**src/rtl/seq_divider.sv**
```systemverilog
// 4-bit unsigned restoring divider, one quotient bit per clock (MSB first).
// Latency: 4 RUN cycles + 1 DONE cycle; start is accepted only in IDLE.
module seq_divider (
    input  logic       clk,
    input  logic       rst,
    input  logic       start,
    input  logic [3:0] a,
    input  logic [3:0] b,
    output logic [3:0] q,
    output logic [3:0] r,
    output logic       dz,
    output logic       busy,
    output logic       done
);

    typedef enum logic [1:0] {
        IDLE = 2'd0,
        RUN  = 2'd1,
        DONE = 2'd2
    } state_t;

    state_t      r_state;
    state_t      w_state_nxt;

    logic [3:0]  r_a;
    logic [3:0]  r_b;
    logic [4:0]  r_rem;
    logic [3:0]  r_quo;
    logic [1:0]  r_cnt;
    logic [3:0]  r_q;
    logic [3:0]  r_r;
    logic        r_dz;

    logic [5:0]  w_shift;
    logic [4:0]  w_diff;
    logic        w_borrow;
    logic [4:0]  w_rem_nxt;
    logic [3:0]  w_quo_nxt;

    always_ff @(posedge clk) begin
        if (rst) begin
            r_state <= IDLE;
        end else begin
            r_state <= w_state_nxt;
        end
    end

    always_comb begin
        w_state_nxt = r_state;
        busy        = 1'b0;
        done        = 1'b0;
        case (r_state)
            IDLE: begin
                if (start) begin
                    w_state_nxt = (b == 4'd0) ? DONE : RUN;
                end
            end
            RUN: begin
                busy = 1'b1;
                if (r_cnt == 2'd3) begin
                    w_state_nxt = DONE;
                end
            end
            DONE: begin
                busy        = 1'b1;
                done        = 1'b1;
                w_state_nxt = IDLE;
            end
            default: begin
                w_state_nxt = IDLE;
            end
        endcase
    end

    // Partial remainder never reaches the divisor, so the top shifted bit is always zero;
    // it still takes part in the borrow compare to keep the step exact.
    always_comb begin
        w_shift   = {r_rem, r_a[3]};
        w_diff    = w_shift[4:0] - {1'b0, r_b};
        w_borrow  = (w_shift < {2'b00, r_b});
        w_rem_nxt = w_borrow ? w_shift[4:0] : w_diff;
        w_quo_nxt = {r_quo[2:0], ~w_borrow};
    end

    always_ff @(posedge clk) begin
        if (rst) begin
            r_a   <= 4'd0;
            r_b   <= 4'd0;
            r_rem <= 5'd0;
            r_quo <= 4'd0;
            r_cnt <= 2'd0;
            r_q   <= 4'd0;
            r_r   <= 4'd0;
            r_dz  <= 1'b0;
        end else begin
            case (r_state)
                IDLE: begin
                    if (start) begin
                        if (b != 4'd0) begin
                            r_a   <= a;
                            r_b   <= b;
                            r_rem <= 5'd0;
                            r_quo <= 4'd0;
                            r_cnt <= 2'd0;
                        end else begin
                            r_q  <= 4'hF;
                            r_r  <= a;
                            r_dz <= 1'b1;
                        end
                    end
                end
                RUN: begin
                    r_a   <= {r_a[2:0], 1'b0};
                    r_rem <= w_rem_nxt;
                    r_quo <= w_quo_nxt;
                    r_cnt <= r_cnt + 2'd1;
                    // Final step: publish the result on the same edge that enters DONE.
                    if (r_cnt == 2'd3) begin
                        r_q  <= w_quo_nxt;
                        r_r  <= w_rem_nxt[3:0];
                        r_dz <= 1'b0;
                    end
                end
                default: begin
                end
            endcase
        end
    end

    assign q  = r_q;
    assign r  = r_r;
    assign dz = r_dz;

endmodule

```
**config.mk**
```make
export PLATFORM = asap7
export DESIGN_NAME = seq_divider
export DESIGN_NICKNAME = d
export VERILOG_FILES = /design/src/rtl/seq_divider.sv
export SDC_FILE = /design/constraint.sdc
export NUM_CORES = 1
export LEC_CHECK = 0
export ABC_AREA = 1
export BUFFER_PORTS_ARGS = -buffer_cell BUFx2_ASAP7_75t_R
export CORE_ASPECT_RATIO = 1.5
export CORE_MARGIN = 1.2
export CORE_UTILIZATION = 44
export CORNER = WC
export CTS_BUF_LIST = BUFx16f_ASAP7_75t_R
export DETAILED_ROUTE_END_ITERATION = 8
export GPL_TIMING_DRIVEN = 0
export MAX_ROUTING_LAYER = M5
export PLACE_DENSITY = 0.69
export SETUP_SLACK_MARGIN = 50.0
export SLEW_MARGIN = 20
export SYNTH_ARGS = -nofsm -noshare
export SYNTH_HDL_FRONTEND = slang
export SYNTH_SLANG_ARGS = --single-unit
export TNS_END_PERCENT = 5
```
**constraint.sdc**
```tcl
# times in ps, capacitances in fF
create_clock -name clk -period 490 [get_ports clk]
set_input_delay 0 -clock clk [delete_from_list [all_inputs] [get_ports clk]]
set_output_delay 0 -clock clk [all_outputs]
set_load 5 [all_outputs]
```
# After elaboration in Yosys (flattened, before gate mapping)
# Cells that the tools add are included.
# classes
addsub,2
mul,0
n_div,0
magnitude_cmp,1
n_eq_ne,7
shift,0
muxes,31
n_bitwise,1
reduce_logical,9
# op_table
op,count
$mux 4,8
$pmux 4 s2,3
$mux 5,3
$mux 2,5
$pmux 5 s2,1
$ne 2x2->1 const B,4
$pmux 2 s2,2
$lt 6x4->1,1
$mux 3,2
$pmux 3 s2,1
$reduce_and 3->1,2
$mux 1,5
$sub 5x4->5,1
$eq 2x2->1 const B,2
$logic_not 4->1,1
$reduce_and 4->1,1
$reduce_bool 4->1,1
$add 2x1->2 const B,1
$eq 2x1->1 const B,1
$logic_not 2->1,1
$pmux 1 s2,1
$reduce_and 2->1,1
$reduce_bool 2->1,1
$reduce_or 2->1,1
$not 1->1,1
# word_totals
reg_bits,29
latchBits,0
ramBits,0
romBits,0
inputBits,11
output_inout_bits,11
elab_cells,60
mem_count,0

# Depth between registers and ports, before layout
# Gate-level depths: netlist of run 1.
# logic_depth
ltp_word,4
depth_mapped,9
depth_no_buf,9

# Least setup slack after synthesis of run 1
# OpenSTA, ideal clock, no wires.
# synth_path
kind,register -> register
start,register r_a[3]
end,register r_r[0] (netlist: r[0])
setup_ps,30.0
arrival_time_ps,385.0
required_ps,460.0
setup_slack_ps,75.0
stages_incl_launch_ff,9
n_path_buf,0
period_less_slack_ps,415.0
path_cell_list,DFFHQNx1 > INVx1 > NOR2x1 > FAx1 > INVx1 > OAI21x1 > AND2x2 > OAI21x1 > AOI21x1
# synth_via
elab_chain_cells,4
elab_cells_between_ends,5
cone_classes,add/sub (1); order compare (1); mux (3)
# synth_rtl
item,line_no,text
"start, declared",25,logic [3:0] r_a;
"start signal, assigned",113,"r_a <= {r_a[2:0], 1'b0};"
$sub 5x4->5 or $lt 6x4->1 (tied branches),"79, 80",
$mux 5 *,81,w_rem_nxt = w_borrow ? w_shift[4:0] : w_diff;
$mux 4 *,118,if (r_cnt == 2'd3) begin
$pmux 4 s2 *,96,case (r_state)
"end signal, assigned",120,r_r <= w_rem_nxt[3:0];
"end, declared",31,logic [3:0] r_r;
# Mark *: on every way between the ends. The rest lies on a longest branch, timed or not. The select of a mux whose other input is x is not followed.
# A chain may end at the register's enable or synchronous reset.

# Worst setup path in the final report of run 1
# layout_path
start,register r_a[3]
end,register r_rem[3]
# layout_via
elab_chain_cells,3
elab_cells_between_ends,4
cone_classes,add/sub (1); order compare (1); mux (2)
# layout_rtl
item,line_no,text
$sub 5x4->5 or $lt 6x4->1 (tied branches),"79, 80",
$mux 5 *,81,
$pmux 5 s2 *,96,
"end signal, assigned",114,r_rem <= w_rem_nxt;
"end, declared",27,logic [4:0] r_rem;
# Mark *: on every way between the ends. The rest lies on a longest branch, timed or not.

==> flow_metrics.py, run 1 <==
metrics = {
    "grt": {
        "grt_pass1_wl_um": 680,
        "grt_pass1_vias": 1502,
        "grt_max_degree": 11,
        "overflow": 0,
        "track_usage": 0.0729,
    },
    "cts": {
        "root_buffer": "BUFx16f",
        "cts.clk_slew.worst_paths_ps": 13,
        "cts_made_buffers": 5,
        "clockBufferDepth": 2,
        "cts-htree-levels": 2,
        "clock_latency_ps": 54,
        "cts_sinks": 29,
        "cts_tree": "done",
    },
    "worst_setup_path": {
        "crit_path_top_delay_cell": "DFFHQNx1",
        "critPathKind": "reg2reg",
        "worstPathCellList": "INVx1, NOR2x1, FAx1, INVx1, OAI21x1, BUFx6f, NAND2x2, NOR2x1, NOR2x1, AOI21x1",
        "endpoint_kind": "flop",
        "max_stage_delay_ps": 93,
        "cp.arrival_ps": 446,
        "critPathMaxFanout": 9,
        "rrSetupSlack_ps": 75,
        "cp-start-kind": "flop",
        "required_ps": 520,
        "cpMostUsedCell": "NOR2x1",
    },
    "drt": {
        "via_per_inst": 5.26,
        "vias": 1510,
        "post_drt_wl_per_cell_um": 1.36,
        "drt_first_pass_iters": 2,
        "drc": 0,
        "wirelength_um": 390,
        "drt_iter0_markers": 1,
        "ant_nets": 0,
    },
    "power": {
        "p_leak_uw": 0.360,
        "design_power_total_uw": 215,
        "vdd_drop_max_mv": 2.00,
        "p_per_area_nw_per_um2": 7260,
    },
    "yosys": {
        "synth.distinct_cells": 32,
        "synth_seq_cells": 29,
        "synth_ff_type": "DFFHQNx1",
        "yosysSeqAreaShare": 0.350,
        "avgSynthCellArea_um2": 0.127,
        "syn_area_um2": 24.1,
        "synth_area_leaders": "DFFHQNx1 35%, NOR2x1 7.3%, NAND2x1 6.9%, AOI21x1 5.3%, OAI21x1 5.3%",
        "yosysMostFrequentCell": "DFFHQNx1",
        "ys_warn_count": 1,
        "synth_fp_nets": 202,
        "synthTopCellsByCount": "29 x DFFHQNx1, 22 x INVx1, 20 x NOR2x1",
        "netlist.area_leader.share": 0.350,
        "synth-async-reset-ratio": 0,
        "synth_top_area_cell": "DFFHQNx1",
        "syn_inst": 190,
    },
    "timing": {
        "clock.fmax_mhz": 2410,
        "finalCriticalPeriod_ps": 415,
        "period_share": 0.848,
        "fin_setup_tns_ps": 0,
        "skew_ps": 2.79,
        "drv_slew": 0,
        "worst_slew_pin_slew_ps": 123,
        "hold_ws_ps": 5.90,
        "rsz0062_at_grt": "no",
        "timing.slew.headroom": 0.615,
        "finalSetupViolations": 0,
        "hold_viol_final": 0,
    },
    "placed_design": {
        "gp_congestion": 0.488,
        "place_area_um2": 27.6,
        "hpwl_um": 309,
        "io_buffer_count": 21,
    },
    "cells_and_area": {
        "antenna_cells": 0,
        "utilization": 0.554,
        "nets": 232,
        "final_area_um2": 29.6,
        "fillCellCount": 315,
        "drive_gt1_frac": 0.385,
        "area_growth_pct": 22.6,
    },
    "floorplan": {
        "core_area_um2": 53.4,
        "rows": 33,
        "die-area_um2": 96.9,
        "die_w_um": 8.45,
        "die_h_um": 11.5,
        "initial_core_util": 0.452,
        "pin_count": 22,
    },
    "min_path": {
        "hp-class": "in2reg",
    },
    "job": {
        "drv_cap": 0,
    },
    "status": {
        "status": "completed",
    },
}
path summary, 6_finish.rpt:
path | to | from | cells after the start
max | r_rem[3] | r_a[3] | 10
min reg2reg | q[3] | r_quo[2] | 2
min | r_a[0] | a[0] | 3
max reg2reg | r_rem[3] | r_a[3] | 10
critical path, delay by kind of cell, from the launching register on:
kind                     cells  cell delay (ps)
AO/OA/AOI/OAI                2               47
adder cells (fa/ha/maj)      1               45
buffers and inverters        3              113
flip-flops                   1               93
AND/OR/NAND/NOR              4               90
stage by stage:
step,worst slack (ps),instances
after floorplan,75.0,190
after global placement,36.2,277
after detailed placement,33.4,277
after CTS,73.6,287
after global routing,55.0,287
final,74.6,287
timing repair:
| item | CTS | global route |
|---|---|---|
| setup buffers | 1 | 0 |
| hold buffers | 1 | 0 |
| endpoints found under the hold margin | 2 | 0 |
| resized for setup | 0 | 0 |
| setup endpoints to repair | 10 | 0 |
cell type report:
class,count,area (um2),area share
multi-input combinational,123,13.4,0.452
inverter,26,1.22,0.0414
clock inverter,3,0.175,0.00591
clock buffer,5,1.60,0.0542
sequential,29,8.46,0.286
tap,66,1.92,0.0651
buffer,12,1.08,0.0365
timing repair buffer,23,1.75,0.0591
cells in the final DEF, fill, tap and decap left out, types with 2 or more instances in the layout:
master,count
OA22x2,2
INVx2,3
BUFx2,30
NAND2x2,4
AND3x1,2
OAI22x1,4
INVx1,23
BUFx16f,5
AOI21x1,11
OA211x2,5
XOR2x2,6
OR3x1,3
NAND2x1,19
AO21x1,8
INVx3,3
OA21x2,8
NOR2x1,20
DFFHQNx1,29
OAI21x1,11
OR2x2,2
BUFx6f,3
AND2x2,9
flip-flops by register name (all words and copies together), names as in the netlist:
name	cells
r_b	4
r_a	4
dz	1
r	4
q	4
r_rem	5
r_quo	3
r_cnt	2
r_state	2
layer usage:
metal,global-route usage,wire length [um],up-vias,part of all wire
M7,-,0,-,0
M6,-,0,0,0
M5,0.0256,17,0,0.044
M4,0.0172,19,14,0.049
M3,0.109,201,41,0.52
M2,0.121,152,797,0.39
M1,-,-,658,-
logic make-up after synthesis:
family,share of synthesized area
DFF,0.350
adders and majority gates,0.00846
AOI/OAI and AO/OA,0.243
buffers and inverters,0.0955
and+or+nand+nor,0.249
xor gates and xnor gates,0.0538
power by group:
group	internal (uW)	leakage (uW)	switching [uW]
clock network	56.2	0.0375	24.9
logic	28.8	0.245	34.1
registers	65.3	0.0777	5.05
total	150	0.360	64.0
Power figures use the tool's default switching activity.
==> run 2: changes to the inputs <==
ABC_AREA = 0   (was 1)
PLACE_DENSITY = 0.71   (was 0.69)
clock period = 358 ps   (was 490 ps; I/O delays follow)
==> flow_metrics.py, run 2 <==
metrics = {
    "timing": {
        "period_share": 1.27,
        "finalSetupViolations": 15,
        "clock.fmax_mhz": 2200,
        "hold_ws_ps": 7.91,
        "worst_slew_pin_slew_ps": 95.0,
        "finalCriticalPeriod_ps": 454,
        "rsz0062_at_grt": "yes",
        "hold_viol_final": 0,
        "drv_slew": 0,
        "skew_ps": 2.52,
        "setup_slack_ps": -95.9,
        "timing.slew.headroom": 0.703,
    },
    "power": {
        "combPwrFrac": 0.190,
        "swShare": 0.238,
        "clockPowerShare": 0.452,
        "p_per_area_nw_per_um2": 8460,
        "p_sw_uw": 56.7,
        "intPower_uw": 181,
        "p_leak_uw": 0.383,
        "vdd_drop_max_mv": 5.48,
        "p_seq_frac": 0.358,
    },
    "grt": {
        "grt_pass1_vias": 1511,
        "track_usage": 0.0784,
        "grt_max_degree": 11,
        "grt_pass1_wl_um": 682,
        "overflow": 0,
    },
    "cells_and_area": {
        "largest_reg_flops": 5,
        "top_register": "r_rem",
        "final_cells": 278,
        "final_area_um2": 28.2,
        "multi_input_area_um2": 11.2,
        "mostFrequentLayoutCell": "BUFx2",
        "final_cell_mix": "39 x BUFx2, 29 x DFFHQNx1, 23 x INVx1",
        "area_growth_pct": 25.5,
        "antenna_cells": 0,
        "regArea_um2": 8.46,
        "fillCellCount": 303,
        "nets": 228,
        "drive_gt1_frac": 0.472,
    },
    "placed_design": {
        "dp_cells": 263,
        "hpwl_um": 311,
        "dpl_worst_slack_ps": -155,
        "place_area_um2": 25.7,
        "io_buffer_count": 19,
        "gp_congestion": 0.478,
    },
    "yosys": {
        "synth-async-reset-ratio": 0,
        "synth_ff_type": "DFFHQNx1",
        "synth_fp_nets": 194,
        "syn_area_um2": 22.5,
        "ys_warn_count": 1,
        "syn_inst": 182,
        "yosysMostFrequentCell": "DFFHQNx1",
        "synth_top_area_cell": "DFFHQNx1",
        "yosysSeqAreaShare": 0.377,
        "synth_seq_cells": 29,
        "synthTopCellsByCount": "29 x DFFHQNx1, 27 x INVx1, 17 x BUFx2",
        "avgSynthCellArea_um2": 0.123,
        "synth_area_leaders": "DFFHQNx1 38%, OA211x2 6.8%, AO21x1 5.8%, BUFx2 5.5%, INVx1 5.3%",
        "netlist.area_leader.share": 0.377,
        "synth.distinct_cells": 27,
    },
    "drt": {
        "drt_first_pass_iters": 2,
        "drt_iter0_markers": 27,
        "post_drt_wl_per_cell_um": 1.50,
        "drc": 0,
        "ant_nets": 0,
        "vias": 1602,
        "via_per_inst": 5.76,
        "wirelength_um": 416,
    },
    "min_path": {
        "hold_depth": 3,
        "hp-start": "a[1]",
        "min_to": "r_a[1]",
        "hp-class": "in2reg",
    },
    "cts": {
        "cts_made_buffers": 5,
        "cts.clk_slew.worst_paths_ps": 13,
        "cts_sinks": 29,
        "cts-htree-levels": 2,
        "clock_latency_ps": 54,
        "clockBufferDepth": 2,
        "root_buffer": "BUFx16f",
        "cts_tree": "done",
    },
    "floorplan": {
        "die_w_um": 8.23,
        "initial_core_util": 0.464,
        "pin_count": 22,
        "die-area_um2": 91.8,
        "core_area_um2": 48.4,
        "rows": 31,
        "die_h_um": 11.1,
    },
    "worst_setup_path": {
        "reg2reg_depth": 10,
        "critPathKind": "reg2reg",
        "endpoint_kind": "flop",
        "max_stage_delay_ps": 77,
        "cp-start-kind": "flop",
        "reg2reg_to": "r[2]",
        "cp.arrival_ps": 502,
        "critPathMaxFanout": 2,
        "worstPathCellList": "INVx2, AND2x4, FAx1, BUFx3, XOR2x2, AND2x2, XNOR2x2, AO21x1, OA211x2, BUFx6f",
        "path_buf_inv": 3,
        "required_ps": 406,
        "rrSetupSlack_ps": -96,
        "reg2reg_from": "r_b[0]",
        "cp_top_family": "XOR/XNOR gates",
        "crit_path_top_delay_cell": "DFFHQNx1",
    },
    "status": {
        "violations": "setup timing",
        "status": "finished with violations",
    },
    "job": {
        "drv_cap": 0,
    },
}
==> run 2: cell types whose count changed in the layout (fill, tap and decap cells not counted), moves of 5 or more <==
cell / before / now
BUFx2: 30 / 39
OAI21x1: 11 / 3
AO21x1: 8 / 15
XOR2x2: 6 / 1
AO32x1: 0 / 5
AND3x1: 2 / 7
NOR2x1: 20 / 6
OA211x2: 5 / 13
OR3x1: 3 / 8
NAND2x1: 19 / 5
AOI21x1: 11 / 5
==> run 2: power groups by stage <==
| stage | Combinational (uW) | Clock [uW] | Sequential (uW) |
|---|---|---|---|
| floorplan | 35.6 | 0 | 86.7 |
| detailed placement | 41.6 | 0 | 87.1 |
| global route | 47.5 | 112 | 85.6 |
| CTS | 44.4 | 109 | 85.4 |
| finish | 45.3 | 108 | 85.4 |
| global placement | 41.6 | 0 | 87.1 |
==> run 2: how the worst max path moves through the flow <==
| stage | end | slack [ps] | cells past startpoint | start |
|---|---|---|---|---|
| after floorplan | r[2] | -121 | 9 | r_a[3] |
| after global placement | r[2] | -157 | 9 | r_a[3] |
| after detailed placement | r[2] | -155 | 9 | r_a[3] |
| after CTS | r[2] | -110 | 8 | r_rem[0] |
| after global routing | r[2] | -107 | 10 | r_b[0] |
| final | r[2] | -96 | 10 | r_b[0] |
==> run 2: kinds of logic after synthesis <==
group	count (synthesis)	synth area share
xor gates and xnor gates	4	0.0286
buffers and inverters	47	0.126
and+or+nand+nor	41	0.160
AOI/OAI and AO/OA	60	0.299
adders and majority gates	1	0.00909
DFF	29	0.377
==> run 2: cell type report <==
type	instances	share of cell area
multi-input cells	106	0.399
flip-flops and latches	29	0.300
repair buffers	27	0.0704
well taps	62	0.0642
plain buffers	20	0.0606
clock buffers	5	0.0569
inverters	27	0.0455
clock inverters	2	0.00362
==> run 2: through the flow <==
step / util / TNS (ps) / power, uW
2_1_floorplan: - / -806 / 122
3_3_place_gp: 0.531 / -1351 / 129
3_5_place_dp: 0.531 / -1318 / 129
4_1_cts: 0.576 / -856 / 239
5_1_grt: 0.582 / -881 / 245
6_report: 0.582 / -672 / 238
==> run 2: metal layers <==
layer,global-route usage,wire length [um],part of all wire
M2,0.114,154,0.37
M6,-,0,0
M4,0.0167,17,0.041
M5,0.0362,28,0.067
M3,0.126,214,0.51
M7,-,0,0
==> run 2: repair_timing <==
item | CTS | global route
hold endpoints to repair | 6 | 0
pin swaps | 5 | 4
hold buffers | 1 | 0
resized for setup | 7 | 4
setup buffers | 4 | 3
endpoints found under the setup margin | 29 | 29
==> run 2: worst min-delay path, delay by kind of cell <==
family	cells	cell delay (ps)
buffers and inverters	1	24
AND/OR/NAND/NOR	1	21
AO/OA/AOI/OAI	1	34
==> run 3: changes to the inputs <==
ABC_CLOCK_PERIOD_IN_PS = 358   (was not set)
CORE_MARGIN = 2   (was 1.2)
HOLD_SLACK_MARGIN = 8.0   (was not set)
==> flow_metrics.py, run 3 (same netlist as run 2, synthesis figures left out) <==
metrics = {
    "status": {
        "status": "finished with violations",
        "violations": "setup timing",
    },
    "timing": {
        "finalSetupViolations": 16,
        "rsz0062_at_grt": "yes",
        "setup_slack_ps": -103,
        "skew_ps": 2.36,
        "clock.fmax_mhz": 2170,
        "period_share": 1.29,
        "drv_slew": 0,
        "fin_setup_tns_ps": -730,
        "worst_slew_pin_slew_ps": 96.8,
        "finalCriticalPeriod_ps": 461,
        "timing.slew.headroom": 0.698,
        "hold_viol_final": 0,
    },
    "power": {
        "p_leak_uw": 0.381,
        "vdd_drop_max_mv": 5.12,
        "p_per_area_nw_per_um2": 8500,
    },
    "min_path": {
        "hp-class": "in2reg",
        "min_to": "r_a[1]",
        "hp-start": "a[1]",
        "hold_depth": 3,
    },
    "drt": {
        "m3_length_um": 236,
        "via_per_inst": 5.94,
        "drc": 0,
        "vias": 1645,
        "wl_m4_um": 24,
        "wirelength_um": 444,
        "drt_first_pass_iters": 4,
        "ant_nets": 0,
        "drt_iter0_markers": 22,
        "wl_m2_um": 151,
        "post_drt_wl_per_cell_um": 1.60,
    },
    "placed_design": {
        "hpwl_um": 340,
        "dp_cells": 263,
        "gp_congestion": 0.533,
        "place_area_um2": 25.7,
        "io_buffer_count": 19,
        "dpl_worst_slack_ps": -160,
    },
    "cells_and_area": {
        "area_growth_pct": 25.3,
        "drive_gt1_frac": 0.470,
        "final_cell_mix": "37 x BUFx2, 29 x DFFHQNx1, 23 x INVx1",
        "nets": 227,
        "mostFrequentLayoutCell": "BUFx2",
        "final_area_um2": 28.1,
        "utilization": 0.582,
        "largest_reg_flops": 5,
        "final_cells": 277,
        "top_register": "r_rem",
        "antenna_cells": 0,
    },
    "cts": {
        "clockBufferDepth": 2,
        "cts_sinks": 29,
        "clock_latency_ps": 54,
        "root_buffer": "BUFx16f",
        "cts_made_buffers": 5,
        "cts-htree-levels": 2,
        "cts_tree": "done",
        "cts.clk_slew.worst_paths_ps": 13,
    },
    "worst_setup_path": {
        "endpoint_kind": "flop",
        "critPathKind": "reg2reg",
        "critPathMaxFanout": 2,
        "cp.arrival_ps": 509,
        "required_ps": 406,
        "rrSetupSlack_ps": -103,
        "reg2reg_depth": 10,
        "reg2reg_from": "r_b[0]",
        "cp-start-kind": "flop",
        "reg2reg_to": "r[2]",
    },
    "floorplan": {
        "die_h_um": 12.7,
        "die_w_um": 9.83,
        "rows": 31,
        "initial_core_util": 0.464,
        "core_area_um2": 48.4,
        "die-area_um2": 125,
        "pin_count": 22,
    },
    "grt": {
        "grt_max_degree": 11,
        "track_usage": 0.0589,
        "grt_pass1_wl_um": 720,
        "overflow": 0,
        "grt_pass1_vias": 1559,
    },
    "job": {
        "drv_cap": 0,
    },
}
[run 3: what timing repair did]
item,in CTS,in global routing
endpoints found under the setup margin,29,29
resized for setup,9,3
hold endpoints to repair,6,0
pin swaps,7,6
setup buffers,5,1
hold buffers,1,0
[run 3: per-layer routing]
layer,vias to the layer above,share of wire,track usage
M4,27,0.054,0.0175
M7,-,0,-
M2,886,0.34,0.0785
M6,0,0,-
M1,669,-,-
M5,0,0.070,0.0269
M3,63,0.53,0.0974
[run 3: area by class of cell]
type	count	area, um2
Inverter	27	1.27
Multi-Input combinational cell	106	11.2
Sequential cell	29	8.46
Fill cell	306	20.2
Clock buffer	5	1.60
Clock inverter	2	0.102
Buffer	20	1.75
Timing Repair Buffer	26	1.91
Tap cell	62	1.81
[run 3: how the worst max path moves through the flow]
stage / from / end / slack (ps) / cells after the start
after floorplan: r_a[3] / r[2] / -121 / 9
after global placement: r_a[3] / r[2] / -157 / 9
after detailed placement: r_a[3] / r[2] / -160 / 9
after CTS: r_b[0] / r[2] / -108 / 10
after global routing: r_b[0] / r[2] / -115 / 10
final: r_b[0] / r[2] / -103 / 10
[run 3: power by group]
group	switching (uW)	internal [uW]
Combinational	22.0	23.5
Sequential	3.35	82.1
Clock	31.8	75.9
Total	57.2	181
[run 3: critical path, stage by stage, from the launching register on]
cell	delay, ps
DFFHQNx1	77
INVx2	21
AND2x4	30
FAx1	35
BUFx3	43
XOR2x2	48
AND2x2	29
XNOR2x2	55
AO21x1	33
OA211x2	55
BUFx6f	27
[run 3: through the flow]
step / total power (uW) / hold WS, ps
final: 239 / 8.98
after global routing: 245 / 9.03
after CTS: 239 / 8.62
after detailed placement: 129 / 44.6
after global placement: 129 / 44.2
after floorplan: 122 / 35.6
